$ cat config.mk
export PLATFORM = ihp-sg13g2
export DESIGN_NAME = card_dealer
export DESIGN_NICKNAME = d
export VERILOG_FILES = /design/src/rtl/card_pkg.sv /design/src/rtl/idx_to_card.sv /design/src/rtl/card_dealer.sv
export SDC_FILE = /design/constraint.sdc
export NUM_CORES = 1
export LEC_CHECK = 0
export BUFFER_PORTS_ARGS = -buffer_cell sg13g2_buf_1
export CAP_MARGIN = 40
export CORE_MARGIN = 20
export CORE_UTILIZATION = 47
export DETAILED_ROUTE_END_ITERATION = 10
export GPL_ROUTABILITY_DRIVEN = 0
export HOLD_SLACK_MARGIN = 0.02
export PLACE_DENSITY = 0.65
export RECOVER_POWER = 50
export SLEW_MARGIN = 10
export SYNTH_ARGS = -nofsm -noshare
export SYNTH_HDL_FRONTEND = slang
export SYNTH_SLANG_ARGS = --single-unit
$ cat constraint.sdc
create_clock -name clk -period 5 [get_ports clk]
set_clock_uncertainty 0.05 [all_clocks]
set_input_delay 1 -clock clk [delete_from_list [all_inputs] [get_ports clk]]
set_output_delay 1 -clock clk [all_outputs]
set_load 0.03 [all_outputs]
$ cat src/rtl/card_pkg.sv
// card_pkg: deck constants, card field layout, dealer states and LFSR step.
package card_pkg;
  localparam int DECK_SIZE = 52;
  localparam int RANKS = 13;
  localparam int HAND_MAX = 3;
  localparam logic [5:0] CARD_EMPTY = 6'd0;
  localparam int SUIT_MSB = 5;
  localparam int SUIT_LSB = 4;
  localparam int RANK_MSB = 3;
  localparam int RANK_LSB = 0;
  localparam logic [1:0] S_IDLE = 2'd0;
  localparam logic [1:0] S_FETCH = 2'd1;
  localparam logic [1:0] S_PROBE = 2'd2;
  // Fibonacci LFSR with taps 16,14,13,11, shifting toward the MSB
  function automatic logic [15:0] lfsr_next(input logic [15:0] l);
    return {l[14:0], l[15] ^ l[13] ^ l[12] ^ l[10]};
  endfunction
endpackage

$ cat src/rtl/idx_to_card.sv
// idx_to_card: maps deck index 0..51 to {suit, rank} with rank 1..13, no divider.
module idx_to_card
  import card_pkg::*;
(
  input  logic [5:0] i_idx,
  output logic [5:0] o_card
);
  logic [1:0] w_suit;
  logic [5:0] w_off;
  logic [3:0] w_rank;
  always_comb begin
    w_suit = i_idx >= 6'(3 * RANKS) ? 2'd3 : i_idx >= 6'(2 * RANKS) ? 2'd2 : i_idx >= 6'(RANKS) ? 2'd1 : 2'd0;
    w_off = i_idx >= 6'(3 * RANKS) ? 6'(3 * RANKS) : i_idx >= 6'(2 * RANKS) ? 6'(2 * RANKS) : i_idx >= 6'(RANKS) ? 6'(RANKS) : 6'd0;
    w_rank = 4'(i_idx - w_off + 6'd1);
    o_card = CARD_EMPTY;
    o_card[SUIT_MSB:SUIT_LSB] = w_suit;
    o_card[RANK_MSB:RANK_LSB] = w_rank;
  end
endmodule

$ cat src/rtl/card_dealer.sv
// card_dealer: draws cards without replacement from a 52-card deck using a
// free-running LFSR and linear probing, building a hand of up to 3 cards.
module card_dealer
  import card_pkg::*;
#(
  parameter logic [15:0] LFSR_SEED = 16'hACE1
) (
  input  logic       clk,
  input  logic       rst,
  input  logic       deal,
  input  logic       new_hand,
  input  logic       shuffle,
  output logic [5:0] card1,
  output logic [5:0] card2,
  output logic [5:0] card3,
  output logic [1:0] num,
  output logic       busy,
  output logic       dealt,
  output logic       deck_empty
);
  localparam logic [15:0] SEED = LFSR_SEED == 16'd0 ? 16'h0001 : LFSR_SEED;
  logic [15:0] r_lfsr;
  logic [51:0] r_used;
  logic [5:0] r_idx, r_cnt;
  logic [1:0] r_state;
  logic [5:0] w_card, w_fetch, w_next_idx;
  logic w_idle, w_accept, w_hit;
  idx_to_card u_map (.i_idx(r_idx), .o_card(w_card));
  // the count guard also covers the cycle between the last commit and deck_empty rising
  always_comb begin
    w_idle = r_state == S_IDLE;
    w_accept = deal && num != 2'(HAND_MAX) && r_cnt != 6'(DECK_SIZE);
    w_hit = !r_used[r_idx];
    w_fetch = r_lfsr[5:0] >= 6'(DECK_SIZE) ? r_lfsr[5:0] - 6'(DECK_SIZE) : r_lfsr[5:0];
    w_next_idx = r_idx == 6'(DECK_SIZE - 1) ? 6'd0 : r_idx + 6'd1;
  end
  assign busy = !w_idle;
  always_ff @(posedge clk) begin
    if (rst) begin
      r_lfsr <= SEED;
      r_used <= '0;
      r_idx <= '0;
      r_cnt <= '0;
      r_state <= S_IDLE;
      card1 <= CARD_EMPTY;
      card2 <= CARD_EMPTY;
      card3 <= CARD_EMPTY;
      num <= '0;
      dealt <= 1'b0;
      deck_empty <= 1'b0;
    end else begin
      r_lfsr <= lfsr_next(r_lfsr);
      dealt <= 1'b0;
      deck_empty <= r_cnt == 6'(DECK_SIZE);
      case (r_state)
        S_IDLE: begin
          if (shuffle || new_hand) begin
            card1 <= CARD_EMPTY;
            card2 <= CARD_EMPTY;
            card3 <= CARD_EMPTY;
            num <= '0;
          end
          if (shuffle) begin
            r_used <= '0;
            r_cnt <= '0;
            deck_empty <= 1'b0;
          end else if (!new_hand && w_accept) r_state <= S_FETCH;
        end
        S_FETCH: begin
          r_idx <= w_fetch;
          r_state <= S_PROBE;
        end
        S_PROBE: begin
          if (w_hit) begin
            if (num == 2'd0) card1 <= w_card;
            else if (num == 2'd1) card2 <= w_card;
            else card3 <= w_card;
            num <= num + 2'd1;
            r_used[r_idx] <= 1'b1;
            r_cnt <= r_cnt + 6'd1;
            dealt <= 1'b1;
            r_state <= S_IDLE;
          end else r_idx <= w_next_idx;
        end
        default: r_state <= S_IDLE;
      endcase
    end
  end
endmodule
==> results.md, run 1 <==
* Status: complete, but fails checks
* Failing checks: fanout limit
* Final ANT Viol Nets at 0
* Post-Place Cells at 851
* Placeable Area at 22600 µm²
* Yosys top cell area share at 0.461
* Post-synth top flop: dfrbpq_1
* Setup Fix Bufs, Post-CTS at 0
* 1st-iter DRT viols at about 330
* Mapped Cells at about 720
* Endpoints failing setup at 0
* Yosys warns at 1
* Maxcap violations at 0
* Total I/O pin count at 28
* Synthesized area at ~11000 µm²
* Htree depth at 4
* Worst hold path class: flip-flop to flip-flop
* Max_slew headroom at 0.787
* Critical Path Fanout Max at 8
* Fillcell total at 1307
* Post-route insts no fill at between 800 and 900
* Synth cell types at 37
* Hold depth at 1
* Crit share post-route at 0.620
* Hold path start: r_lfsr[7]
* Final min period at about 3.1 ns
* Synth top cells by count: 104 x dfrbpq_1, 92 x nor2_1, 86 x o21ai_1
* Pleak at roughly 670 nW
* Num Clock Sinks at between 100 and 150
* Routed vias/inst at between 5 and 6
* Unrepaired setup endpoints after global routing: false
* Flop and latch count out of synthesis at between 100 and 150
* Clk slew on worst S/H paths at ~0.030 ns
* Seq/Total Area, Yosys at 0.461
* Clock Latency Late Sink at ~0.3 ns
* Wire length per cell at approximately 23 µm
* Grt ovf at 0
* Final wirelength at just over 20000 µm
* Critical path capture point type: flip-flop
* Endpoint, Worst Hold: r_lfsr[8]
* FF-to-FF Start: r_idx[0]
* R2R depth at 14
* Largest net degree at the start of global routing at 17
* WP data required at ~5.1 ns
* Max Clk Rate at roughly 0.32 GHz
* Area growth, synth to finish at 13.0%
* CTS tree: built
* CP Class: flip-flop to flip-flop
* IO Port Bufs at 27
* Final design instance area without fill at approximately 13000 µm²
* Metal2 wire length at about 11000 µm
* Cell row count at 39
* Total Routing Usage GR at 0.0766
* CTS resizes at 0
* Leading area contributor after synthesis: dfrbpq_1
* Placed instance area at 11700 µm²
* Actual slew at the worst max-slew pin at around 0.53 ns
* # DRC at 0
* Global-route wire length before repair at between 30000 and 40000 µm
* Metal3 WL at roughly 8700 µm
* Max-fanout violation count at 1
* DRT Pass-1 Iters at 5
* Final Max Tran Viols at 0
* CTS max path bufs at 2
* Vias in the first global route at between 5000 and 6000
* Detail Placement HPWL at 15900 µm
* DIE AREA at between 30000 and 40000 µm²
* R2R setup slack at ~1.9 ns
* Setup TNS at 0 ns
* Crit path launch type: flip-flop
* Hold_buf cts at 0
* Endpoints failing hold at 0
* Initial antenna violation count at 0
* Area contributors post-synth: dfrbpq_1 46%, o21ai_1 7.1%, a21oi_1 6.4%
* Initial Util at 0.490
* Area occupied by multi-input gates at a little under 5000 µm²
* Arr. time, crit path at between 3 and 4 ns
* Die height at around 190 µm
* Hold slack final at 0.210 ns
* VDD IR max at around 9200 µV
* Reg-to-Reg End: r_used[36]
* # nets final at between 800 and 900
* Share of layout cells above drive strength 1 at 0.0285
* Total CTS buffers at 17
* Cell area power density at between 150 and 200 nW/µm²
* Most common cell in the netlist: dfrbpq_1
* Via count at approximately 5100
* Antenna diodes at 0
* Storage element area at between 5000 and 6000 µm²
* Metal4 wire len at 772 µm
* Synthesized area per cell at roughly 15 µm²
* Root Buffer: buf_8
* Taps Inserted at 0
* Die span in x at about 190 µm
## power by group
part | total (W) | internal (W) | switching (W)
Clock | 0.000726 | 0.000484 | 0.000241
Sequential | 0.00114 | 0.00114 | 0.00000650
Combinational | 0.000131 | 0.0000447 | 0.0000865
Total | 0.00200 | 0.00167 | 0.000334
## cell usage in the layout, fill, tap and decap left out, drive strengths merged, types with 15 or more instances in the layout
cell type,n
inv,75
dfrbpq,104
mux2,30
o21ai,86
nor2,95
nand2,38
a21oi,78
nor3,15
nor2b,29
tiehi,104
buf,111
## cell type report
cell class | count | area share
Clock buffer | 17 | 0.0599
Clock inverter | 8 | 0.00348
Inverter | 67 | 0.0292
Multi-Input combinational cell | 482 | 0.385
Sequential cell | 104 | 0.407
Tie cell | 104 | 0.0604
Timing Repair Buffer | 94 | 0.0546
## flip-flops by register name (all words and copies together) (netlist names)
signal,count
r_used,52
r_lfsr,16
card1,6
card2,6
card3,6
r_cnt,6
r_idx,6
num,2
r_state,2
dealt,1
deck_empty,1
## how the worst max path moves through the flow
stage            endpoint  cells after the start  slack [ns]     start
2_1_floorplan    card3[3]                      5        3.16       rst
3_3_place_gp   r_used[33]                     13        2.24  r_idx[1]
3_5_place_dp   r_used[36]                     14        2.02  r_idx[0]
4_1_cts        r_used[36]                     14        1.99  r_idx[0]
5_1_grt        r_used[36]                     14        1.63  r_idx[0]
6_report       r_used[36]                     14        1.90  r_idx[0]
## per-stage QoR
stage               utilization  power [W]  setup slack, ns
floorplan                     -    0.00126             3.16
global placement          0.519    0.00128             2.24
detailed placement        0.519    0.00128             2.02
CTS                       0.554    0.00201             1.99
global route              0.554    0.00206             1.63
finish                    0.554    0.00200             1.90
## layer usage
layer   track usage  part of all wire
Metal5            0            0.0010
Metal4            0             0.038
Metal3        0.117              0.42
Metal2        0.198              0.54
## critical path, cell delays in order, from the launching register on
cell and delay [ns]:
dfrbpq_1 0.25, buf_1 0.18, buf_1 0.19, nand2_1 0.23, nor2_1 0.10, o21ai_1 0.10
a221oi_1 0.46, and3_1 0.28, buf_1 0.19, buf_1 0.18, buf_1 0.18, buf_1 0.18
buf_1 0.20, o21ai_1 0.11, a21oi_1 0.09
## cells by family after synthesis
kind of cell,Yosys count,synth area share
buffers and inverters,132,0.103
AOI/OAI and AO/OA,185,0.159
xor gates and xnor gates,6,0.00787
other,1,0.000656
muxes,36,0.0699
and+or+nand+nor,255,0.200
DFF,104,0.461
Power figures use the tool's default switching activity.
==> inputs of run 2 (changes only) <==
==> constraint.sdc (replaced) <==
create_clock -name clk -period 3 [get_ports clk]
set_clock_uncertainty 0.05 [all_clocks]
set_input_delay 0.6 -clock clk [delete_from_list [all_inputs] [get_ports clk]]
set_output_delay 0.6 -clock clk [all_outputs]
set_load 0.03 [all_outputs]
==> results.md, run 2 (same netlist as run 1, synthesis figures left out) <==
* Storage element area at 5090 µm² (unchanged)
* Initial antenna violation count at 0 (unchanged)
* Endpoint, Worst Hold: r_lfsr[8] (unchanged)
* Total Routing Usage GR at 0.0763 (was 0.0766)
* Max FFs per register at 52 (unchanged)
* Endpoints failing setup at 0 (unchanged)
* Placed instance area at 11700 µm² (about the same)
* Final Max Tran Viols at 0 (unchanged)
* Htree depth at 4 (unchanged)
* Final design instance area without fill at 12500 µm² (about the same)
* R2R setup slack at 0.48 ns (was 1.90 ns)
* Unrepaired setup endpoints after global routing: false (unchanged)
* Share of layout cells above drive strength 1 at 0.0308 (was 0.0285)
* Maxcap violations at 0 (unchanged)
* Fillcell total at 1299 (was 1307)
* Global-route wire length before repair at 32900 µm (was 33000 µm)
* Hold_buf cts at 0 (unchanged)
* Top reg by flops: r_used (unchanged)
* Cell area power density at 267 nW/µm² (was 160 nW/µm²)
* CTS max path bufs at 2 (unchanged)
* Hold path start: r_lfsr[7] (unchanged)
* Initial Util at 0.490 (unchanged)
* Failing checks: fanout limit (unchanged)
* Final wirelength at 20500 µm (about the same)
* Critical Path Fanout Max at 8 (unchanged)
* Status: complete, but fails checks (unchanged)
* Max-fanout violation count at 1 (unchanged)
* IO Port Bufs at 27 (unchanged)
* Setup Fix Bufs, Post-CTS at 0 (unchanged)
* WP data required at 3.13 ns (was 5.12 ns)
* Detail Placement HPWL at 15600 µm (was 15900 µm)
* Pleak at 674 nW (about the same)
* Max Clk Rate at 0.398 GHz (was 0.323 GHz)
* DIE AREA at 37400 µm² (unchanged)
* Hold depth at 1 (unchanged)
* Hold slack final at 0.207 ns (was 0.210 ns)
* DRT Pass-1 Iters at 4 (was 5)
* Setup TNS at 0 ns (unchanged)
* # nets final at 875 (unchanged)
* Final Util at 0.554 (about the same)
* 1st-iter DRT viols at 362 (was 326)
* CP Class: flip-flop to flip-flop (unchanged)
* Taps Inserted at 0 (unchanged)
* Num Clock Sinks at 104 (unchanged)
* Total CTS buffers at 17 (unchanged)
* Critical path capture point type: flip-flop (unchanged)
* VDD IR max at 8950 µV (was 9190 µV)
* Area occupied by multi-input gates at 4820 µm² (was 4810 µm²)
* Crit share post-route at 0.838 (was 0.620)
* Final ANT Viol Nets at 0 (unchanged)
* Actual slew at the worst max-slew pin at 0.547 ns (was 0.534 ns)
* Wire length per cell at 23.4 µm (about the same)
* Routed vias/inst at 5.83 (was 5.86)
* FF-to-FF Start: r_idx[1] (was r_idx[0])
* Final min period at 2.52 ns (was 3.10 ns)
* # DRC at 0 (unchanged)
* Clk slew on worst S/H paths at 0.03 ns (about the same)
* Vias in the first global route at 5135 (was 5188)
* CTS tree: built (unchanged)
* R2R depth at 9 (was 14)
* Endpoints failing hold at 0 (unchanged)
* Die span in x at 193 µm (unchanged)
* Grt ovf at 0 (unchanged)
* Total I/O pin count at 28 (unchanged)
* Die height at 193 µm (unchanged)
* Top Registers: r_used: 52 flops, r_lfsr: 16 flops (unchanged)
* Via count at 5104 (was 5137)
* Max_slew headroom at 0.782 (was 0.787)
* Cell row count at 39 (unchanged)
* Arr. time, crit path at 2.65 ns (was 3.22 ns)
* Reg-to-Reg End: card1[4] (was r_used[36])
* Worst hold path class: flip-flop to flip-flop (unchanged)
* Crit path launch type: flip-flop (unchanged)
* CTS resizes at 0 (unchanged)
* Clock Latency Late Sink at 0.30 ns (about the same)
* Commonest non-fill, non-tap cells in the layout: 104 x dfrbpq_1, 104 x tiehi, 93 x nor2_1, 93 x buf_1, 86 x o21ai_1 (was 104 x dfrbpq_1, 104 x tiehi, 94 x buf_1)
* Largest net degree at the start of global routing at 17 (unchanged)
* Antenna diodes at 0 (unchanged)
* Area growth, synth to finish at 13.1% (was 13.0%)
* Root Buffer: buf_8 (unchanged)
* Placeable Area at 22600 µm² (unchanged)
==> run 2: changes by cell type in the layout (fill, tap and decap cells not counted) <==
cell | before | now
nand2_2 | 3 | 4
nand2_1 | 35 | 34
buf_2 | 0 | 1
buf_1 | 94 | 93
==> run 2: how the worst max path moves through the flow <==
stage,endpoint,from,slack [ns]
2_1_floorplan,card1[3],r_idx[1],1.36
3_3_place_gp,card1[5],r_idx[1],0.64
3_5_place_dp,card1[4],r_idx[1],0.55
4_1_cts,card1[4],r_idx[1],0.55
5_1_grt,card1[4],r_idx[1],0.23
6_report,card1[4],r_idx[1],0.48
==> run 2: power breakdown <==
part / switching [W] / internal (W)
logic: 0.000145 / 0.0000752
registers: 0.0000104 / 0.00189
clock network: 0.000406 / 0.000807
==> run 2: cell type report <==
class | instances | share of cell area
clock buffer | 17 | 0.0599
inverter | 67 | 0.0292
sequential | 104 | 0.407
clock inverter | 8 | 0.00348
multi-input combinational | 482 | 0.385
tie | 104 | 0.0603
timing repair buffer | 94 | 0.0547
==> run 2: metrics by stage <==
| stage | power [W] | setup WS, ns | std cells |
|---|---|---|---|
| 2_1_floorplan | 0.00210 | 1.36 | 822 |
| 3_3_place_gp | 0.00214 | 0.637 | 851 |
| 3_5_place_dp | 0.00214 | 0.554 | 851 |
| 4_1_cts | 0.00336 | 0.549 | 876 |
| 5_1_grt | 0.00344 | 0.227 | 876 |
| 6_report | 0.00334 | 0.485 | 876 |
==> run 2: metal layers <==
metal | track usage | vias to the layer above | wire length, µm
Metal1 | - | 2694 | -
Metal2 | 0.200 | 2291 | 11100
Metal3 | 0.114 | 119 | 8710
Metal4 | 0.00108 | 0 | 703
Metal5 | 0 | - | 0
==> run 2: critical path: stages, from the launching register on <==
cell and delay (ns):
dfrbpq_1 0.26, buf_1 0.21, buf_1 0.27, mux2_1 0.22
nor3_1 0.12, nor4_2 0.07, a221oi_1 0.21, nand3_1 0.31
o21ai_1 0.43, mux2_1 0.25
==> inputs of run 3 (changes only) <==
==> constraint.sdc (replaced) <==
create_clock -name clk -period 2.55 [get_ports clk]
set_clock_uncertainty 0.05 [all_clocks]
set_input_delay 0.51 -clock clk [delete_from_list [all_inputs] [get_ports clk]]
set_output_delay 0.51 -clock clk [all_outputs]
set_load 0.03 [all_outputs]
==> results.md, run 3 (same netlist as run 1, synthesis figures left out) <==
* Status: complete, but fails checks (unchanged)
* Failing checks: fanout limit (unchanged)
* Clk slew on worst S/H paths at 0.03 ns (about the same)
* Crit share post-route at 0.904 (was 0.838)
* # nets final at 878 (was 875)
* Max FFs per register at 52 (unchanged)
* Maxcap violations at 0 (unchanged)
* Largest net degree at the start of global routing at 17 (unchanged)
* Post-route insts no fill at 879 (was 876)
* Hold slack final at 0.211 ns (was 0.207 ns)
* Root Buffer: buf_8 (unchanged)
* Wire length per cell at 23.5 µm (was 23.4 µm)
* Total I/O pin count at 28 (unchanged)
* Busiest grt layer: Metal2 (unchanged)
* Die span in x at 193 µm (unchanged)
* CTS tree: built (unchanged)
* Global-route wire length before repair at 32300 µm (was 32900 µm)
* Final Max Tran Viols at 0 (unchanged)
* Top reg by flops: r_used (unchanged)
* CP Class: flip-flop to flip-flop (unchanged)
* Switching portion of total power at 0.168 (about the same)
* IO Port Bufs at 27 (unchanged)
* Max Clk Rate at 0.434 GHz (was 0.398 GHz)
* Antenna diodes at 0 (unchanged)
* Crit path max-delay family: buffers and inverters (was compound AO/OA/AOI/OAI gates)
* Final wirelength at 20700 µm (was 20500 µm)
* # DRC at 0 (unchanged)
* Internal at 0.00327 W (was 0.00278 W)
* Htree depth at 4 (unchanged)
* Commonest non-fill, non-tap cells in the layout: 104 x dfrbpq_1, 104 x tiehi, 94 x buf_1 (was 104 x dfrbpq_1, 104 x tiehi, 93 x nor2_1, 93 x buf_1, 86 x o21ai_1)
* Share of layout cells above drive strength 1 at 0.0330 (was 0.0308)
* Critical Path Fanout Max at 8 (unchanged)
* Setup Fix Bufs, Post-CTS at 0 (unchanged)
* Taps Inserted at 0 (unchanged)
* Crit path launch type: flip-flop (unchanged)
* DRT Pass-1 Iters at 4 (unchanged)
* Actual slew at the worst max-slew pin at 0.538 ns (was 0.547 ns)
* 1st-iter DRT viols at 305 (was 362)
* Unrepaired setup endpoints after global routing: false (unchanged)
* Critical path capture point type: flip-flop (unchanged)
* Fillcell total at 1262 (was 1299)
* Final ANT Viol Nets at 0 (unchanged)
* Endpoints failing hold at 0 (unchanged)
* Flop pwr share at 0.570 (was 0.571)
* CTS resizes at 0 (unchanged)
* Area occupied by multi-input gates at 4820 µm² (unchanged)
* Die height at 193 µm (unchanged)
* Final min period at 2.30 ns (was 2.52 ns)
* Placeable Area at 22600 µm² (unchanged)
* Crit path buffers/inverters at 2 (unchanged)
* Vias in the first global route at 5144 (was 5135)
* Hold_buf cts at 0 (unchanged)
* Detail Placement HPWL at 15800 µm (was 15600 µm)
* Worst path cell trace: buf_1 > mux2_1 > nor3_1 > nor4_1 > a221oi_1 > buf_1 > nand2_1 > mux2_1 > a221oi_1 (was buf_1 > buf_1 > mux2_1 > nor3_1 > nor4_2 > a221oi_1 > nand3_1 > o21ai_1 > mux2_1)
* CTS max path bufs at 2 (unchanged)
* Net Switching at 0.000662 W (was 0.000562 W)
* Pleak at 681 nW (was 674 nW)
* Arr. time, crit path at 2.37 ns (was 2.65 ns)
* Initial antenna violation count at 0 (unchanged)
* Worst hold path class: flip-flop to flip-flop (unchanged)
* VDD IR max at 7970 µV (was 8950 µV)
* Max-fanout violation count at 1 (unchanged)
* Routed vias/inst at 5.90 (was 5.83)
* Post-Place Cells at 854 (was 851)
* Total CTS buffers at 17 (unchanged)
* Initial Util at 0.490 (unchanged)
* Metal4 Track Usage GR at 0 (was 0.00108)
* Storage element area at 5090 µm² (unchanged)
* Routing usage on Metal2 at 0.194 (was 0.200)
* Logic pwr share at 0.066 (about the same)
* Metal3 Use GR at 0.118 (was 0.114)
* Crit-path slowest cell: nand2_1 (was o21ai_1)
* Grt ovf at 0 (unchanged)
* Via count at 5182 (was 5104)
* Max_slew headroom at 0.786 (was 0.782)
* Clock Latency Late Sink at 0.30 ns (about the same)
* DIE AREA at 37400 µm² (unchanged)
* Crit path largest cell delay at 0.30 ns (was 0.43 ns)
* Total Routing Usage GR at 0.0759 (was 0.0763)
* Num Clock Sinks at 104 (unchanged)
* Cell area power density at 313 nW/µm² (was 267 nW/µm²)
* WP data required at 2.61 ns (was 3.13 ns)
* Area growth, synth to finish at 13.5% (was 13.1%)
* Setup TNS at 0 ns (unchanged)
* Endpoints failing setup at 0 (unchanged)
* Top Registers: r_used: 52 flops, r_lfsr: 16 flops (unchanged)
* Cell row count at 39 (unchanged)
* Clock power frac at 0.363 (about the same)
-- run 3: cell types whose count changed in the layout (fill, tap and decap cells not counted), sizes merged --
cell | before | now
buf | 111 | 114
-- run 3: path summary, 6_finish.rpt --
check / from / end / slack, ns / cells past startpoint
hold reg to reg: r_lfsr[7] / r_lfsr[8] / 0.21 / 1
setup / recovery: r_idx[1] / r_idx[1] / 0.25 / 9
setup reg to reg: r_idx[1] / r_idx[1] / 0.25 / 9
hold / removal: r_lfsr[7] / r_lfsr[8] / 0.21 / 1
-- run 3: area by class of cell --
| class | instances | share of cell area |
|---|---|---|
| flip-flops and latches | 104 | 0.406 |
| repair buffers | 97 | 0.0581 |
| inverters | 67 | 0.0291 |
| tie cells | 104 | 0.0601 |
| clock inverters | 8 | 0.00347 |
| multi-input cells | 482 | 0.384 |
| clock buffers | 17 | 0.0597 |
-- run 3: power by group through the flow --
stage	logic (W)	registers [W]	clock network (W)
after floorplan	0.000214	0.00226	0
after global placement	0.000252	0.00226	0
after detailed placement	0.000256	0.00226	0
after CTS	0.000258	0.00224	0.00146
after global routing	0.000288	0.00224	0.00152
final	0.000261	0.00224	0.00143
-- run 3: metrics by stage --
step / area (µm²) / power [W] / setup slack [ns] / utilization
CTS: 12600 / 0.00396 / 0.246 / 0.556
detailed placement: 11800 / 0.00252 / 0.263 / 0.521
floorplan: 11800 / 0.00247 / 0.905 / -
global route: 12600 / 0.00405 / 0.0963 / 0.556
finish: 12600 / 0.00393 / 0.245 / 0.556
global placement: 11800 / 0.00251 / 0.310 / 0.521
-- run 3: layer usage --
metal,routed length [µm],up-vias
Metal5,0,-
Metal4,843,0
Metal3,8930,149
Metal2,10900,2335
Metal1,-,2698
